`src/rtl/fixedpoint_to_cartesian_arbiter_pkg.sv`:
```
// fixedpoint: Q16.16 number type, converter latency constant and spherical request bundle
package fixedpoint;
   typedef logic signed [31:0] number;
   localparam int CART_LATENCY = 84;
   typedef struct packed {
      number theta;
      number phi;
      number r;
   } sph_req_t;
endpackage

```
`src/rtl/fixedpoint_to_cartesian_arbiter_tag_fifo.sv`:
```
// arb_tag_fifo: circular FIFO with separate full flag; a pop frees its slot for a same-cycle push
module arb_tag_fifo #(
   parameter int WIDTH = 2,
   parameter int DEPTH = 96
) (
   input  logic             clk,
   input  logic             rst_n,
   input  logic             push,
   input  logic             pop,
   input  logic [WIDTH-1:0] din,
   output logic [WIDTH-1:0] dout,
   output logic             full,
   output logic             empty
);
   localparam int AW = DEPTH > 1 ? $clog2(DEPTH) : 1;
   logic [AW-1:0] wr_q, wr_d, rd_q, rd_d;
   logic full_q, full_d, do_push, do_pop;
   logic [WIDTH-1:0] mem_q [DEPTH];
   assign empty = (wr_q == rd_q) && !full_q;
   assign full  = full_q;
   assign dout  = mem_q[rd_q];
   always_comb begin
      do_pop  = pop && !empty;
      do_push = push && (!full_q || do_pop);
      wr_d    = do_push ? (wr_q == AW'(DEPTH-1) ? '0 : wr_q + 1'b1) : wr_q;
      rd_d    = do_pop ? (rd_q == AW'(DEPTH-1) ? '0 : rd_q + 1'b1) : rd_q;
      full_d  = (do_push && !do_pop) ? (wr_d == rd_q) : ((do_pop && !do_push) ? 1'b0 : full_q);
   end
   always_ff @(posedge clk or negedge rst_n)
      if (!rst_n) begin
         wr_q   <= '0;
         rd_q   <= '0;
         full_q <= 1'b0;
      end else begin
         wr_q   <= wr_d;
         rd_q   <= rd_d;
         full_q <= full_d;
      end
   always_ff @(posedge clk)
      if (do_push) mem_q[wr_q] <= din;
endmodule

```
`src/rtl/fixedpoint_to_cartesian_arbiter.sv`:
```
// fixedpoint_to_cartesian_arbiter: round-robin, credit-limited sharing of one spherical-to-cartesian converter.
// Define FIXEDPOINT_ARB_STATS_EN to add saturating grant_cnt/stall_cnt counters.
module fixedpoint_to_cartesian_arbiter
   import fixedpoint::*;
#(
   parameter int N_REQ        = 4,
   parameter int MAX_INFLIGHT = 96,
   parameter int CNV_LATENCY  = CART_LATENCY,
   parameter int IDX_W        = $clog2(N_REQ)
) (
   input  logic                              clk,
   input  logic                              rst_n,
   input  logic [N_REQ-1:0]                  req_valid,
   output logic [N_REQ-1:0]                  req_ready,
   input  number [N_REQ-1:0]                 req_theta,
   input  number [N_REQ-1:0]                 req_phi,
   input  number [N_REQ-1:0]                 req_r,
   output logic                              cnv_in_valid,
   output number                             cnv_theta,
   output number                             cnv_phi,
   output number                             cnv_r,
   input  logic                              cnv_out_valid,
   input  number                             cnv_x,
   input  number                             cnv_y,
   input  number                             cnv_z,
   output logic [N_REQ-1:0]                  rsp_valid,
   output number                             rsp_x,
   output number                             rsp_y,
   output number                             rsp_z,
   output logic [$clog2(MAX_INFLIGHT+1)-1:0] inflight,
   output logic                              err_orphan
`ifdef FIXEDPOINT_ARB_STATS_EN
   ,
   output logic [N_REQ-1:0][31:0]            grant_cnt,
   output logic [31:0]                       stall_cnt
`endif
);
   localparam int CW = $clog2(MAX_INFLIGHT+1);
   localparam int DW = $clog2(CNV_LATENCY+3);
   logic [IDX_W-1:0] ptr_q, ptr_d, gnt_idx, tag;
   logic [CW-1:0] credits_q, credits_d;
   logic [DW-1:0] drain_q, drain_d;
   sph_req_t op_q, op_d;
   logic cnv_in_valid_q, cnv_in_valid_d, err_q, err_d;
   logic [N_REQ-1:0] rsp_valid_q, rsp_valid_d;
   number rsp_x_q, rsp_x_d, rsp_y_q, rsp_y_d, rsp_z_q, rsp_z_d;
   logic found, can, xfer, pop, fifo_full, fifo_empty;

   arb_tag_fifo #(.WIDTH(IDX_W), .DEPTH(MAX_INFLIGHT)) u_tag_fifo (
      .clk(clk), .rst_n(rst_n), .push(xfer), .pop(pop), .din(gnt_idx),
      .dout(tag), .full(fifo_full), .empty(fifo_empty)
   );

   always_comb begin
      int j;
      j       = 0;
      found   = 1'b0;
      gnt_idx = '0;
      for (int k = 0; k < N_REQ; k++) begin
         j = int'(ptr_q) + k;
         if (j >= N_REQ) j = j - N_REQ;
         if (!found && req_valid[j]) begin
            found   = 1'b1;
            gnt_idx = IDX_W'(j);
         end
      end
      can            = credits_q != '0 && drain_q == '0 && !fifo_full;
      xfer           = found && can;
      req_ready      = xfer ? N_REQ'(1) << gnt_idx : '0;
      // results during the drain window belong to the pre-reset session and are dropped silently
      pop            = cnv_out_valid && drain_q == '0 && !fifo_empty;
      err_d          = err_q || (cnv_out_valid && drain_q == '0 && fifo_empty);
      ptr_d          = xfer ? (gnt_idx == IDX_W'(N_REQ-1) ? '0 : gnt_idx + 1'b1) : ptr_q;
      credits_d      = credits_q - CW'(xfer) + CW'(pop);
      drain_d        = drain_q == '0 ? drain_q : drain_q - 1'b1;
      cnv_in_valid_d = xfer;
      op_d           = xfer ? sph_req_t'{req_theta[gnt_idx], req_phi[gnt_idx], req_r[gnt_idx]} : op_q;
      rsp_valid_d    = pop ? N_REQ'(1) << tag : '0;
      rsp_x_d        = pop ? cnv_x : rsp_x_q;
      rsp_y_d        = pop ? cnv_y : rsp_y_q;
      rsp_z_d        = pop ? cnv_z : rsp_z_q;
   end

   always_ff @(posedge clk or negedge rst_n)
      if (!rst_n) begin
         ptr_q          <= '0;
         credits_q      <= CW'(MAX_INFLIGHT);
         drain_q        <= DW'(CNV_LATENCY+2);
         op_q           <= '0;
         cnv_in_valid_q <= 1'b0;
         rsp_valid_q    <= '0;
         rsp_x_q        <= '0;
         rsp_y_q        <= '0;
         rsp_z_q        <= '0;
         err_q          <= 1'b0;
      end else begin
         ptr_q          <= ptr_d;
         credits_q      <= credits_d;
         drain_q        <= drain_d;
         op_q           <= op_d;
         cnv_in_valid_q <= cnv_in_valid_d;
         rsp_valid_q    <= rsp_valid_d;
         rsp_x_q        <= rsp_x_d;
         rsp_y_q        <= rsp_y_d;
         rsp_z_q        <= rsp_z_d;
         err_q          <= err_d;
      end

   assign cnv_in_valid = cnv_in_valid_q;
   assign cnv_theta    = op_q.theta;
   assign cnv_phi      = op_q.phi;
   assign cnv_r        = op_q.r;
   assign rsp_valid    = rsp_valid_q;
   assign rsp_x        = rsp_x_q;
   assign rsp_y        = rsp_y_q;
   assign rsp_z        = rsp_z_q;
   assign inflight     = CW'(MAX_INFLIGHT) - credits_q;
   assign err_orphan   = err_q;

`ifdef FIXEDPOINT_ARB_STATS_EN
   logic [N_REQ-1:0][31:0] grant_cnt_q, grant_cnt_d;
   logic [31:0] stall_cnt_q, stall_cnt_d;
   always_comb begin
      grant_cnt_d = grant_cnt_q;
      for (int i = 0; i < N_REQ; i++)
         if (req_ready[i] && grant_cnt_q[i] != '1) grant_cnt_d[i] = grant_cnt_q[i] + 1'b1;
      stall_cnt_d = (found && !can && stall_cnt_q != '1) ? stall_cnt_q + 1'b1 : stall_cnt_q;
   end
   always_ff @(posedge clk or negedge rst_n)
      if (!rst_n) begin
         grant_cnt_q <= '0;
         stall_cnt_q <= '0;
      end else begin
         grant_cnt_q <= grant_cnt_d;
         stall_cnt_q <= stall_cnt_d;
      end
   assign grant_cnt = grant_cnt_q;
   assign stall_cnt = stall_cnt_q;
`endif
endmodule

```
`config.mk`:
```
export PLATFORM = asap7
export DESIGN_NAME = fixedpoint_to_cartesian_arbiter
export DESIGN_NICKNAME = d
export VERILOG_FILES = /design/src/rtl/fixedpoint_to_cartesian_arbiter_pkg.sv /design/src/rtl/fixedpoint_to_cartesian_arbiter_tag_fifo.sv /design/src/rtl/fixedpoint_to_cartesian_arbiter.sv
export SDC_FILE = /design/constraint.sdc
export NUM_CORES = 1
export LEC_CHECK = 0
export ABC_CLOCK_PERIOD_IN_PS = 720
export BUFFER_PORTS_ARGS = -buffer_cell BUFx2_ASAP7_75t_R
export CORE_UTILIZATION = 50
export CORNER = BC
export CTS_BUF_LIST = BUFx16f_ASAP7_75t_R
export DETAILED_ROUTE_END_ITERATION = 16
export GPL_TIMING_DRIVEN = 1
export PLACE_DENSITY_LB_ADDON = 0.08
export SLEW_MARGIN = 40
export SYNTH_ARGS = -nofsm -noshare
export SYNTH_HDL_FRONTEND = slang
export SYNTH_SLANG_ARGS = --single-unit
```
`constraint.sdc`:
```
# times in ps, capacitances in fF
create_clock -name clk -period 720 [get_ports clk]
set_input_delay 0 -clock clk [delete_from_list [all_inputs] [get_ports clk]]
set_output_delay 0 -clock clk [all_outputs]
set_load 5 [all_outputs]
```
==> results.toml <==
[status]
status = "complete, but fails checks"
violations = "negative hold slack"

[synth]
yosysUniqueCellTypes = 43
syn_area_per_cell_um2 = 0.127
ys.flop_type = "DFFASRHQNx1"
ys_seq_area_share_pct = 42.0
synth_top_area_share_pct = 25.5
yosys.area.top_type = "DFFASRHQNx1"
synth_common_cells = "AO21x1 (490), AND2x2 (367), NAND2x1 (295)"
synth_async_sr_flop_share_pct = 54.4
syn_area_um2 = 340
synthTopCellsByArea = "DFFASRHQNx1 (26%), DFFHQNx1 (16%), AO21x1 (13%)"
synth_cells = 2677
yosys_register_bits = 421
yosysWarnings = 1
synth_most_common_cell = "AO21x1"

[pwr]
p_comb_share_pct = 59.7
ir_worst_vdd_uv = 5400
p_int_mw = 3.47
seqPwrFrac_pct = 29.2
p_per_area_nw_per_um2 = 11900
switching_share_pct = 38.6
p_leak_nw = 276
p_sw_mw = 2.18
clkPwrFrac_pct = 11.1
finalPower_mw = 5.65

[clock_network]
cts-root-buf = "BUFx16f"
postCtsSetupBuffers = 0
cts_tree = "built"
cts_made_buffers = 23
clock_latency_ps = 64
cts_sinks = 421
htreeDepth = 1
cts.clk_slew.worst_paths_ps = 19
clockBufferDepth = 3

[detailed_routing]
drc_errors = 0
wl_um = 11200
vias = 32600
post_drt_wl_per_cell_um = 2.42
dr.max_layer_used = "M6"
via_per_inst = 7.05
m2Wirelength_um = 3430
firstDrtPassIters = 4
wl_m4_um = 1730
ant_nets = 0
m3_length_um = 5410
dr.first_iter.drc_count = 779

[final_layout]
finalNonFillerCells = 4620
drive_gt1_share_pct = 57.3
final_core_util_pct = 70.2
nets = 4850
antenna_cells = 0
num-fill-cells = 3212
syn2layout_area_growth_pct = 39.2

[global_route]
gr-total-overflow = 0
grt_pass1_wl_um = 15600
grt_pass1_vias = 28900
gr-usage-all-layers_pct = 15.1
grt_start_max_net_pins = 136

[setup_path]
r2r_end = "credits_q[6]"
r2r_cells = 11
startpoint = "credits_q[1]"
startpoint_type = "flip-flop"
cp_data_arrival_time_ps = 464
reg2reg_slack_ps = 285
crit_fanout = 73
worstPathRequired_ps = 720
timing.rr.start = "credits_q[1]"
crit_path_end = "req_ready[3]"
end_kind = "output pin"
critPathKind = "flip-flop to output pin"

[sta]
setup_ws_ps = 256
hold_viol = 8
period_minus_slack_ps = 464
skew_ps = 7.60
post-route-period-util_pct = 64.4
max_slew_margin_pct = 35.8
rsz0062_at_grt = "no"
setup_viol = 0
tns_ps = 0
fmax_mhz = 2160
final_max_slew_viol_count = 0
tightestPinTransition_ps = 205
worst_hold_slack_ps = -2.50

[floorplanning]
die-area_um2 = 789
start_util_pct = 50.4
core_area_um2 = 675
placementRows = 96
dieWidth_um = 28.1
dieHeight_um = 28.1
pin_count = 696

[placed_design]
routabilityCongestion = 0.595
place_ws_ps = 252
hpwl_um = 7020
portBuffers = 695
place_inst = 3666

[job]
cap_viol_max_count = 0

[worst_hold_path]
hold_depth = 6
holdCritPathClass = "input port to flip-flop"
power by group through the flow:
stage	Sequential [mW]	Clock (mW)	Combinational, mW
finish	1.65	0.628	3.37
floorplan	1.59	0	2.42
CTS	1.64	0.626	3.27
global route	1.66	0.654	3.48
global placement	1.66	0	2.81
detailed placement	1.67	0	2.84
worst min path at each step:
stage	start	endpoint	slack, ps
floorplan	rst_n	credits_q[5]	-26
global placement	cnv_z[27]	rsp_z[27]	15
detailed placement	cnv_y[18]	rsp_y[18]	15
CTS	req_r[16]	cnv_r[16]	-20
global route	cnv_y[29]	rsp_y[29]	-2
finish	cnv_x[12]	rsp_x[12]	-3
registers in the layout (all words and copies together) (netlist names), 32 cells and up:
register          count
u_tag_fifo.mem_q    192
cnv_phi              32
cnv_r                32
cnv_theta            32
rsp_x                32
rsp_y                32
rsp_z                32
kinds of logic (layout without fill, tap and decap cells):
| kind of cell | after synthesis | count (layout) | synth area share [%] |
|---|---|---|---|
| AND/OR/NAND/NOR | 900 | 900 | 23.6 |
| flip-flops | 421 | 421 | 42.0 |
| adder cells (fa/ha/maj) | 1 | 1 | 0.0600 |
| other | 1 | 229 | 0.0129 |
| XOR/XNOR | 34 | 34 | 1.60 |
| buffers and inverters | 455 | 1929 | 7.57 |
| AO/OA/AOI/OAI | 865 | 865 | 25.1 |
routing by layer:
layer / GRT usage, % / vias to the layer above
M1: - / 12000
M2: 33.4 / 17100
M3: 30.9 / 2989
M4: 5.91 / 545
M5: 4.06 / 6
M6: 0 / 0
M7: 0 / -
cell type report:
class	instances	area (um2)	share of cell area (%)
multi-input combinational	1800	172	36.2
clock buffer	23	7.38	1.56
inverter	259	11.4	2.40
timing repair buffer	1628	122	25.8
tie	229	10.0	2.12
clock inverter	19	1.25	0.265
sequential	421	143	30.2
tap	241	7.03	1.48
metrics by stage:
step | area, um2 | hold WS (ps)
finish | 473 | -2.50
global route | 473 | -1.56
CTS | 460 | -19.8
detailed placement | 397 | 15.0
global placement | 395 | 14.8
floorplan | 350 | -25.8
placed cells by master (no fill, tap or decap), types with 7 or more instances in the layout:
cell	Yosys	layout
AND2x2	367	367
AND3x1	60	60
AND4x1	10	10
AO21x1	490	489
AO221x1	7	7
AO22x1	21	21
AOI21x1	9	9
BUFx16f	0	33
BUFx2	188	1599
BUFx3	8	11
DFFASRHQNx1	229	229
DFFHQNx1	192	192
INVx1	258	261
INVx2	1	11
NAND2x1	295	294
NOR2x1	13	13
OA211x2	130	130
OA21x2	180	180
OAI21x1	8	8
OR2x2	106	106
OR3x1	28	28
TIEHIx1	1	229
XNOR2x2	22	22
XOR2x2	12	12
worst max-delay path, stage by stage, from the launching register on:
cell and delay, ps:
DFFASRHQNx1 70, AND5x1 43, NAND2x2 24, NAND2x2 27, INVx2 64, BUFx3 56
AND3x1 37, BUFx2 20
timing repair:
item / CTS / global route
hold endpoints to repair: 297 / 104
gates resized for setup: 0 / 0
hold buffers: 742 / 164
(Power assumes the default switching activity.)
